--- src/rtl/arm_control_fsm_if.sv ---
// Control-unit interface: instruction/status inputs from the datapath and
// memory, and the mux selects, ALU op and load enables driven back to them.
interface arm_ctrl_if;
  logic [31:0] ir;
  logic        cond_true;
  logic        moc;
  logic [1:0]  MA;
  logic [1:0]  MB;
  logic [2:0]  MC;
  logic        MD;
  logic        ME;
  logic [1:0]  MJ;
  logic [4:0]  OP;
  logic        rf_ld;
  logic        ir_ld;
  logic        mar_ld;
  logic        mdr_ld;
  logic        flags_ld;
  logic        mem_mov;
  logic        mem_rw;
  logic [3:0]  state;

  modport master (
    input  ir, cond_true, moc,
    output MA, MB, MC, MD, ME, MJ, OP,
    output rf_ld, ir_ld, mar_ld, mdr_ld, flags_ld, mem_mov, mem_rw, state
  );

  modport slave (
    output ir, cond_true, moc,
    input  MA, MB, MC, MD, ME, MJ, OP,
    input  rf_ld, ir_ld, mar_ld, mdr_ld, flags_ld, mem_mov, mem_rw, state
  );
endinterface

--- src/rtl/arm_control_fsm.sv ---
// Control FSM for the ARM-subset datapath: fetch / decode / execute for
// data-processing, LDR/STR and B/BL. Outputs are registered from the
// decode of the next state so they line up with the state register; only
// ir_ld is Mealy on moc so the IR captures memory data in the completing cycle.
module arm_control_fsm (
  input  logic       clk,
  input  logic       reset,
  arm_ctrl_if.master ctl
);

  typedef enum logic [3:0] {
    S0  = 4'd0,  S1  = 4'd1,  S2  = 4'd2,  S3  = 4'd3,
    S4  = 4'd4,  S5  = 4'd5,  S6  = 4'd6,  S7  = 4'd7,
    S8  = 4'd8,  S9  = 4'd9,  S10 = 4'd10, S11 = 4'd11,
    S12 = 4'd12, S13 = 4'd13
  } state_t;

  typedef struct packed {
    logic [1:0] ma;
    logic [1:0] mb;
    logic [2:0] mc;
    logic       md;
    logic       me;
    logic [1:0] mj;
    logic [4:0] op;
    logic       rf_ld;
    logic       mar_ld;
    logic       mdr_ld;
    logic       flags_ld;
    logic       mem_mov;
    logic       mem_rw;
  } ctl_t;

  state_t state_r;
  state_t next_s;
  ctl_t   out_r;
  ctl_t   next_out_s;

  // ir_hi carries ir[27:23]; ir_l is ir[20]. Unused encodings fall back to fetch.
  function automatic state_t next_state(input state_t st, input logic [4:0] ir_hi,
                                        input logic ir_l, input logic cond,
                                        input logic moc);
    state_t ns;
    ns = S1;
    case (st)
      S0:  ns = S1;
      S1:  ns = S2;
      S2:  ns = S3;
      S3:  ns = moc ? S4 : S3;
      S4: begin
        if (!cond) begin
          ns = S1;
        end else if (ir_hi[4:3] == 2'b00) begin
          ns = S5;
        end else if (ir_hi[4:2] == 3'b010) begin
          ns = ir_l ? S6 : S9;
        end else if (ir_hi[4:2] == 3'b101) begin
          ns = ir_hi[1] ? S12 : S13;
        end else begin
          ns = S1;
        end
      end
      S5:  ns = S1;
      S6:  ns = S7;
      S7:  ns = moc ? S8 : S7;
      S8:  ns = S1;
      S9:  ns = S10;
      S10: ns = S11;
      S11: ns = moc ? S1 : S11;
      S12: ns = S13;
      S13: ns = S1;
      default: ns = S1;
    endcase
    return ns;
  endfunction

  // pu carries ir[24:23]; s is ir[20] (set-flags bit for data-processing).
  function automatic ctl_t decode(input state_t st, input logic [1:0] pu, input logic s);
    ctl_t o;
    o = '0;
    case (st)
      S1: begin
        o.ma = 2'd2; o.md = 1'b1; o.op = 5'd16; o.mar_ld = 1'b1;
      end
      S2: begin
        o.ma = 2'd2; o.md = 1'b1; o.op = 5'd17; o.mc = 3'd3; o.rf_ld = 1'b1;
        o.mem_mov = 1'b1; o.mem_rw = 1'b1;
      end
      S3: begin
        o.mem_mov = 1'b1; o.mem_rw = 1'b1;
      end
      S5: begin
        // TST/TEQ/CMP/CMN (opcode 10xx) only update flags
        o.ma = 2'd0; o.mb = 2'd1; o.md = 1'b0; o.mc = 3'd0;
        o.rf_ld = (pu != 2'b10); o.flags_ld = s;
      end
      S6, S9: begin
        // U bit selects add or subtract of the immediate offset
        o.ma = 2'd0; o.mb = 2'd1; o.md = 1'b1; o.op = pu[0] ? 5'd4 : 5'd2;
        o.mar_ld = 1'b1;
      end
      S7: begin
        o.mem_mov = 1'b1; o.mem_rw = 1'b1; o.me = 1'b1; o.mdr_ld = 1'b1;
      end
      S8: begin
        o.mb = 2'd2; o.md = 1'b1; o.op = 5'd13; o.mc = 3'd0; o.rf_ld = 1'b1;
      end
      S10: begin
        o.mj = 2'd2; o.mb = 2'd0; o.md = 1'b1; o.op = 5'd13; o.me = 1'b0;
        o.mdr_ld = 1'b1;
      end
      S11: begin
        o.mem_mov = 1'b1; o.mem_rw = 1'b0;
      end
      S12: begin
        o.ma = 2'd2; o.md = 1'b1; o.op = 5'd16; o.mc = 3'd2; o.rf_ld = 1'b1;
      end
      S13: begin
        o.ma = 2'd2; o.mb = 2'd1; o.md = 1'b1; o.op = 5'd4; o.mc = 3'd3;
        o.rf_ld = 1'b1;
      end
      default: o = '0;
    endcase
    return o;
  endfunction

  assign next_s     = next_state(state_r, ctl.ir[27:23], ctl.ir[20], ctl.cond_true, ctl.moc);
  assign next_out_s = decode(next_s, ctl.ir[24:23], ctl.ir[20]);

  // State register plus output registers preloaded with the next state's decode.
  always_ff @(posedge clk or posedge reset) begin
    if (reset) begin
      state_r <= S0;
      out_r   <= '0;
    end else begin
      state_r <= next_s;
      out_r   <= next_out_s;
    end
  end

  assign ctl.MA       = out_r.ma;
  assign ctl.MB       = out_r.mb;
  assign ctl.MC       = out_r.mc;
  assign ctl.MD       = out_r.md;
  assign ctl.ME       = out_r.me;
  assign ctl.MJ       = out_r.mj;
  assign ctl.OP       = out_r.op;
  assign ctl.rf_ld    = out_r.rf_ld;
  assign ctl.mar_ld   = out_r.mar_ld;
  assign ctl.mdr_ld   = out_r.mdr_ld;
  assign ctl.flags_ld = out_r.flags_ld;
  assign ctl.mem_mov  = out_r.mem_mov;
  assign ctl.mem_rw   = out_r.mem_rw;
  assign ctl.state    = state_r;
  assign ctl.ir_ld    = (state_r == S3) && ctl.moc;

endmodule
--- src/flat_wrapper.sv ---
// flat-port wrapper written by rule: the top's interface ports become plain ports
module arm_control_fsm_flat 
  (clk, reset, ctl_ir, ctl_cond_true, ctl_moc, ctl_MA, ctl_MB, ctl_MC, ctl_MD, ctl_ME, ctl_MJ, ctl_OP, ctl_rf_ld, ctl_ir_ld, ctl_mar_ld, ctl_mdr_ld, ctl_flags_ld, ctl_mem_mov, ctl_mem_rw, ctl_state);
  arm_ctrl_if ctl_i ();
  input  logic clk;
  input  logic reset;
  input wire logic [$bits(ctl_i.ir)-1:0] ctl_ir;
  input wire logic [$bits(ctl_i.cond_true)-1:0] ctl_cond_true;
  input wire logic [$bits(ctl_i.moc)-1:0] ctl_moc;
  output wire logic [$bits(ctl_i.MA)-1:0] ctl_MA;
  output wire logic [$bits(ctl_i.MB)-1:0] ctl_MB;
  output wire logic [$bits(ctl_i.MC)-1:0] ctl_MC;
  output wire logic [$bits(ctl_i.MD)-1:0] ctl_MD;
  output wire logic [$bits(ctl_i.ME)-1:0] ctl_ME;
  output wire logic [$bits(ctl_i.MJ)-1:0] ctl_MJ;
  output wire logic [$bits(ctl_i.OP)-1:0] ctl_OP;
  output wire logic [$bits(ctl_i.rf_ld)-1:0] ctl_rf_ld;
  output wire logic [$bits(ctl_i.ir_ld)-1:0] ctl_ir_ld;
  output wire logic [$bits(ctl_i.mar_ld)-1:0] ctl_mar_ld;
  output wire logic [$bits(ctl_i.mdr_ld)-1:0] ctl_mdr_ld;
  output wire logic [$bits(ctl_i.flags_ld)-1:0] ctl_flags_ld;
  output wire logic [$bits(ctl_i.mem_mov)-1:0] ctl_mem_mov;
  output wire logic [$bits(ctl_i.mem_rw)-1:0] ctl_mem_rw;
  output wire logic [$bits(ctl_i.state)-1:0] ctl_state;
  assign ctl_i.ir = ctl_ir;
  assign ctl_i.cond_true = ctl_cond_true;
  assign ctl_i.moc = ctl_moc;
  assign ctl_MA = ctl_i.MA;
  assign ctl_MB = ctl_i.MB;
  assign ctl_MC = ctl_i.MC;
  assign ctl_MD = ctl_i.MD;
  assign ctl_ME = ctl_i.ME;
  assign ctl_MJ = ctl_i.MJ;
  assign ctl_OP = ctl_i.OP;
  assign ctl_rf_ld = ctl_i.rf_ld;
  assign ctl_ir_ld = ctl_i.ir_ld;
  assign ctl_mar_ld = ctl_i.mar_ld;
  assign ctl_mdr_ld = ctl_i.mdr_ld;
  assign ctl_flags_ld = ctl_i.flags_ld;
  assign ctl_mem_mov = ctl_i.mem_mov;
  assign ctl_mem_rw = ctl_i.mem_rw;
  assign ctl_state = ctl_i.state;
  arm_control_fsm u_core (.clk(clk), .reset(reset), .ctl(ctl_i));
endmodule
--- config.mk ---
export PLATFORM = ihp-sg13g2
export DESIGN_NAME = arm_control_fsm_flat
export DESIGN_NICKNAME = d
export VERILOG_FILES = /design/src/rtl/arm_control_fsm_if.sv /design/src/rtl/arm_control_fsm.sv /design/src/flat_wrapper.sv
export SDC_FILE = /design/constraint.sdc
export NUM_CORES = 1
export LEC_CHECK = 0
export BUFFER_PORTS_ARGS = -buffer_cell sg13g2_buf_2
export CAP_MARGIN = 30
export CORE_MARGIN = 20
export CORE_UTILIZATION = 44
export CTS_BUF_LIST = sg13g2_buf_2 sg13g2_buf_4 sg13g2_buf_8
export DETAILED_ROUTE_END_ITERATION = 10
export GPL_ROUTABILITY_DRIVEN = 0
export PLACE_DENSITY = 0.88
export SLEW_MARGIN = 10
export SYNTH_ARGS = -nofsm -noshare
export SYNTH_HDL_FRONTEND = slang
export SYNTH_SLANG_ARGS = --single-unit
--- constraint.sdc ---
create_clock -name clk -period 2.4 [get_ports clk]
set_input_delay 0.36 -clock clk [delete_from_list [all_inputs] [get_ports clk]]
set_output_delay 0.36 -clock clk [all_outputs]
set_load 0.05 [all_outputs]
==> metrics.md, run 1 <==
| Metric | Value |
|---|---|
| Count of unique library cells instantiated by Yosys | `25` |
| Total gr overflow | `0` |
| Type of the worst min-delay path | `input pin to register` |
| DRC violations left | `0` |
| Largest net degree at the start of global routing | `9` |
| Crit path launch type | `register` |
| Core area | `4380 um^2` |
| Die W | `109 um` |
| Final core utilization | `54.5%` |
| P&R area growth vs syn | `15.3%` |
| Clock skew | `0.00421 ns` |
| Mux share of post-synthesis cell area | `0%` |
| Worst path cell trace | `buf_1 > nor2b_1 > nand4_1 > inv_1 > buf_2` |
| Hold Vio Cnt, Final | `0` |
| Leakage power | `135 nW` |
| CP endpoint kind | `output port` |
| Netlist Area Pre-Place | `2070 um^2` |
| Pins Over Slew Limit | `0` |
| Max-slew headroom | `87.2%` |
| Top FF cell, synth | `dfrbpq_1` |
| Total CTS buffers | `5` |
| Post CTS Setup Buffer Count | `0` |
| Metal4 WL | `105 um` |
| CTS tree | `built` |
| Clk Latency, worst-skew pair | `0.20 ns` |
| Syn_area_per_cell | `17.0 um^2` |
| Nets@finish | `199` |
| Drt initial violations | `95` |
| Tot GR Track Use | `4.68%` |
| Wire length on Metal3 | `1800 um` |
| Top cells by area, synth | `dfrbpq_1 54%, nor2_1 3.9%, a21o_1 3.7%, a22oi_1 3.7%, nand2b_1 3.1%` |
| H-tree levels | `2` |
| Worst EP arrival | `1.16 ns` |
| N_taps | `0` |
| Seq/Total Area, Yosys | `54.4%` |
| Fin crit period | `1.52 ns` |
| Flip-flop and latch area | `1130 um^2` |
| Max Clk Rate | `658 MHz` |
| DIE HEIGHT | `109 um` |
| Yosys warns | `1` |
| Metal2 wire length | `1940 um` |
| Worst path top cell family by delay | `simple AND/OR/NAND/NOR gates` |
| Final setup fails | `0` |
| Clock tree root driver cell | `buf_2` |
| Gates resized, CTS repair | `0` |
| Hold_buf cts | `0` |
| CP Class | `register to output port` |
| Die Area | `11800 um^2` |
| Fillers | `252` |
| Max-fanout violation count | `0` |
| Xor-xnor portion of the synthesized cell area | `0%` |
| Final wirelength | `3850 um` |
| Post-DP HPWL | `3130 um` |
| Maximum buffer depth of the clock tree | `2` |
| Final ANT Viol Nets | `0` |
| First-pass GRT wire length | `6040 um` |
| Power, Total | `1.57 mW` |
| Largest family of logic cells by synthesized area | `simple AND/OR/NAND/NOR gates` |
| Share of layout cells above drive strength 1 | `24.1%` |
| Routed vias/inst | `5.99` |
| Area of the multi-input gates | `802 um^2` |
| Worst-path clk slew | `0.06 ns` |
| Detailed-route via count | `970` |
| Maximum vdd drop | `4.78 mV` |
| Commonest non-fill, non-tap cell in the layout | `buf_2` |
| Standard-cell row count | `17` |
| Vias in the first global route | `949` |
| Status | `complete, no violations` |
| RSZ-0062 raised after global routing | `false` |
| Compound-Gate Fraction of Synth Area | `12.7%` |
| PD cells | `658 nW/um^2` |
| Max cap viols | `0` |
| Commonest cells after routing, fill and taps aside | `38 x buf_2, 23 x dfrbpq_1, 11 x nor2_1` |
| Synth area leader | `dfrbpq_1` |
| # clock sinks | `23` |
| Simple-gate share of the synthesized area | `26.0%` |
| Synth Register Bits | `23` |
| CP Buf/Inv Count | `3` |
| Mapped Cells | `122` |
| DR WL/cell | `23.8 um` |
| Top-area cell type share of the netlist area | `54.4%` |
| Number of diodes | `0` |
| Worst path slowest cell | `nand4_1` |
| Initial antenna violation count | `0` |
| Buffers on Ports | `33` |
| WP data required | `2.04 ns` |
| Final worst path period share | `63.4%` |
| I/O Pins | `63` |
| Critical Path Max Stage Delay | `0.25 ns` |
| Crit-path max FO | `8` |
| Initial Utilization | `47.3%` |
| Setup TNS Final | `0 ns` |
| Worst slew pin tran | `0.322 ns` |
| Pre-Repair DR Iteration Count | `4` |
power breakdown:
group	switching [mW]	internal (mW)
Clock	0.0730	0.0428
Sequential	0.0413	0.713
Combinational	0.487	0.214
Total	0.601	0.970
layout make-up:
class / instances / share of cell area, %
Sequential cell: 23 / 47.2
Multi-Input combinational cell: 83 / 33.6
Timing Repair Buffer: 39 / 14.4
Clock buffer: 5 / 1.90
Inverter: 8 / 1.82
Tie cell: 3 / 0.912
Clock inverter: 1 / 0.228
logic make-up (layout without fill, tap and decap cells):
kind of cell | count (synthesis) | count (layout)
AO/OA/AOI/OAI | 24 | 24
buffers and inverters | 15 | 53
other | 1 | 3
flip-flops | 23 | 23
AND/OR/NAND/NOR | 59 | 59
per-stage QoR:
step                      area (um^2)  cells  setup slack, ns  hold WS, ns
final                            2390    162            0.880        0.293
after global routing             2390    162            0.747        0.269
after CTS                        2390    162            0.884        0.283
after detailed placement         2340    156            0.941        0.295
after global placement           2340    156            0.955        0.297
after floorplan                  2080    124             1.03        0.413
worst register-to-register path: cells and delay by family, from the launching register on:
kind                   cells  stage delay (ns)
AND/OR/NAND/NOR            3             0.52
AO/OA/AOI/OAI              3             0.43
flip-flops                 1             0.21
buffers and inverters      1             0.14
final timing paths:
check	cells past startpoint	from	slack, ns	to
worst max-delay path	5	u_core.ctl.state[3]	0.88	ctl_ir_ld
worst min-delay path	2	ctl_ir[23]	0.29	u_core.ctl.OP[1]
worst max register to register	7	u_core.ctl.state[3]	0.97	u_core.ctl.OP[4]
max in group asynchronous	4	reset	1.53	u_core.ctl.mem_mov
worst min register to register	1	u_core.ctl.state[3]	0.30	u_core.ctl.mem_rw
min in group asynchronous	2	reset	0.39	u_core.ctl.MC[0]
registers in the layout, summed over array words and instances (netlist names):
name and count:
u_core.ctl.MA 1, u_core.ctl.flags_ld 1, u_core.ctl.state 4, u_core.ctl.MD 1, u_core.ctl.mdr_ld 1, u_core.ctl.mem_mov 1, u_core.ctl.MJ 1, u_core.ctl.MC 2
u_core.ctl.rf_ld 1, u_core.ctl.OP 5, u_core.ctl.mem_rw 1, u_core.ctl.ME 1, u_core.ctl.mar_ld 1, u_core.ctl.MB 2
metal layers:
layer | GRT usage (%) | share of wire (%)
Metal4 | 0 | 2.7
Metal3 | 7.68 | 47
Metal5 | 0 | 0
Metal2 | 11.5 | 50
cell usage after synthesis, types with 2 or more instances:
master and instances:
a21o_1 6, a21oi_1 4, a221oi_1 2, a22oi_1 7, and2_1 4, and3_1 4
buf_1 5, dfrbpq_1 23, inv_1 8, nand2_1 8, nand2b_1 7, nand3_1 5
nand3b_1 2, nand4_1 3, nor2_1 11, nor2b_1 5, nor3_1 3, nor4_1 2
o21ai_1 5, or2_1 3
No activity file was read; power rests on OpenSTA's default activity.
==> run 2, diff against run 1 <==
--- a/config.mk
+++ b/config.mk
@@ -8,11 +8,11 @@
 export BUFFER_PORTS_ARGS = -buffer_cell sg13g2_buf_2
 export CAP_MARGIN = 30
 export CORE_MARGIN = 20
-export CORE_UTILIZATION = 44
+export CORE_UTILIZATION = 43
 export CTS_BUF_LIST = sg13g2_buf_2 sg13g2_buf_4 sg13g2_buf_8
 export DETAILED_ROUTE_END_ITERATION = 10
 export GPL_ROUTABILITY_DRIVEN = 0
-export PLACE_DENSITY = 0.88
+export PLACE_DENSITY = 0.89
 export SLEW_MARGIN = 10
 export SYNTH_ARGS = -nofsm -noshare
 export SYNTH_HDL_FRONTEND = slang
==> constraint.sdc (replaced) <==
create_clock -name clk -period 1.33 [get_ports clk]
set_input_delay 0.1995 -clock clk [delete_from_list [all_inputs] [get_ports clk]]
set_output_delay 0.1995 -clock clk [all_outputs]
set_load 0.05 [all_outputs]
==> run 2 against run 1 <==
Net effect:
- clock skew rose by 0.0085 ns
- critical path depth rose by 2
- highest routed layer is now Metal5
- design area rose by 8.7%
- non-clock buffer count rose by 22
- worst hold slack got worse by 0.15 ns
- die area rose by 1.5%
- routed wire length rose by 16%
- worst setup slack got worse by 0.85 ns
- count of clock-buffer cells in the layout did not move
- sequential power rose by 83%
- final cell count rose by 14%
- combinational power rose by 100%
==> metrics.md, run 2 (synthesized netlist as in run 1, its figures left out) <==
| Metric | Value |
|---|---|
| Standard-cell row count | `17` |
| Max-fanout violation count | `0` |
| Die Area | `12000 um^2` |
| Detailed-route via count | `1121` |
| Vias in the first global route | `1037` |
| Share of layout cells above drive strength 1 | `29.3%` |
| Final setup fails | `0` |
| P&R area growth vs syn | `25.4%` |
| Clk Latency, worst-skew pair | `0.20 ns` |
| Commonest cells after routing, fill and taps aside | `43 x buf_2, 22 x buf_1, 20 x dfrbpq_1` |
| Initial antenna violation count | `0` |
| Nets@finish | `221` |
| Final ANT Viol Nets | `0` |
| Commonest non-fill, non-tap cell in the layout | `buf_2` |
| Worst setup path endpoint | `u_core.ctl.OP[1]` |
| Hold Path Cell Cnt | `2` |
| Buffers on Ports | `33` |
| Drt initial violations | `112` |
| WP data required | `1.39 ns` |
| Total gr overflow | `0` |
| Die W | `109 um` |
| CP endpoint kind | `register` |
| Crit-path max FO | `7` |
| Largest net degree at the start of global routing | `9` |
| Core area | `4440 um^2` |
| R2R depth | `7` |
| Max-slew headroom | `86.5%` |
| Final worst path period share | `97.6%` |
| Tot GR Track Use | `5.13%` |
| Hold Vio Cnt, Final | `0` |
| Total CTS buffers | `5` |
| RSZ-0062 raised after global routing | `true` |
| Clock tree root driver cell | `buf_2` |
| CP Launch Point | `u_core.ctl.state[0]` |
| Clock skew | `0.0127 ns` |
| Fillers | `242` |
| Crit path launch type | `register` |
| Routed vias/inst | `6.09` |
| Reg2Reg Capture Point | `u_core.ctl.OP[1]` |
| CTS tree | `built` |
| DRC violations left | `0` |
| Fin crit period | `1.30 ns` |
| Status | `complete, no violations` |
| First-pass GRT wire length | `6810 um` |
| Max cap viols | `0` |
| N_taps | `0` |
| H-tree levels | `2` |
| DR WL/cell | `24.4 um` |
| Final hold slack | `0.146 ns` |
| Worst slew pin tran | `0.338 ns` |
| DIE HEIGHT | `109 um` |
| Worst-path clk slew | `0.06 ns` |
| Final wirelength | `4480 um` |
| Leakage power | `129 nW` |
| Initial Utilization | `46.6%` |
| Maximum buffer depth of the clock tree | `2` |
| I/O Pins | `63` |
| Type of the worst min-delay path | `input pin to register` |
| Max Clk Rate | `770 MHz` |
| Pins Over Slew Limit | `0` |
| Maximum vdd drop | `5.94 mV` |
| Largest register FFs | `5` |
| CP Class | `register to register` |
| Reg2reg start | `u_core.ctl.state[0]` |
| Pre-Repair DR Iteration Count | `4` |
| Post-DP HPWL | `3470 um` |
| Hold_buf cts | `0` |
| Power, Total | `3.02 mW` |
| # clock sinks | `23` |
| PD cells | `1160 nW/um^2` |
| R2R Setup Slk | `0.03 ns` |
| Worst EP arrival | `1.36 ns` |
| Number of diodes | `0` |
[run 2: changes by cell type in the layout (fill, tap and decap cells not counted), moves of 2 or more]
cell / before / now
buf_1: 6 / 22
buf_2: 38 / 43
dfrbpq_1: 23 / 20
dfrbpq_2: 0 / 3
inv_1: 9 / 7
inv_2: 0 / 2
nor3_1: 3 / 1
nor3_2: 0 / 2
[run 2: final cells by class]
type	instances	area, um^2	share of cell area (%)
inverter	8	47.2	1.82
tie	3	21.8	0.839
multi-input combinational	83	826	31.8
timing repair buffer	61	519	20.0
sequential	23	1130	43.6
clock inverter	1	5.44	0.210
clock buffer	5	45.4	1.75
[run 2: metal layers]
| layer | track usage [%] | wire (um) | vias up |
|---|---|---|---|
| Metal5 | 0 | 20 | - |
| Metal4 | 0 | 156 | 4 |
| Metal3 | 8.16 | 1920 | 41 |
| Metal1 | - | - | 561 |
| Metal2 | 13.0 | 2390 | 515 |
[run 2: metrics by stage]
stage,setup TNS (ns),area [um^2],setup slack [ns],utilization (%),cells
2_1_floorplan,0,2090,0.0216,-,124
3_3_place_gp,0,2400,0.0399,54.1,165
3_5_place_dp,-0.0396,2400,-0.0318,54.1,165
4_1_cts,0,2470,0.0208,55.6,173
5_1_grt,-0.102,2600,-0.0467,58.5,184
6_report,0,2600,0.0320,58.5,184
[run 2: worst min-delay path by stage]
stage | from | end | slack [ns]
6_report | ctl_ir[23] | u_core.ctl.OP[1] | 0.15
5_1_grt | ctl_ir[23] | u_core.ctl.OP[1] | 0.13
4_1_cts | ctl_ir[23] | u_core.ctl.OP[1] | 0.14
3_5_place_dp | ctl_ir[23] | u_core.ctl.OP[1] | 0.35
3_3_place_gp | ctl_ir[23] | u_core.ctl.OP[1] | 0.34
2_1_floorplan | ctl_ir[23] | u_core.ctl.OP[1] | 0.25
[run 2: worst max-delay path, cell delays in order (launching register included)]
cell and delay (ns):
dfrbpq_2 0.23, nor2_2 0.09, buf_4 0.13, nand4_1 0.18
o21ai_1 0.20, buf_1 0.12, nand4_1 0.14, a21oi_1 0.11
[run 2: repair_timing]
| item | 4_1_cts | 5_1_grt |
|---|---|---|
| setup endpoints to repair | 2 | 12 |
| gates resized for setup | 0 | 13 |
| setup buffers | 2 | 11 |
| pin swaps | 1 | 6 |
[run 2: power breakdown]
group | internal (mW) | switching, mW
logic | 0.483 | 0.951
registers | 1.29 | 0.0823
clock network | 0.0775 | 0.134
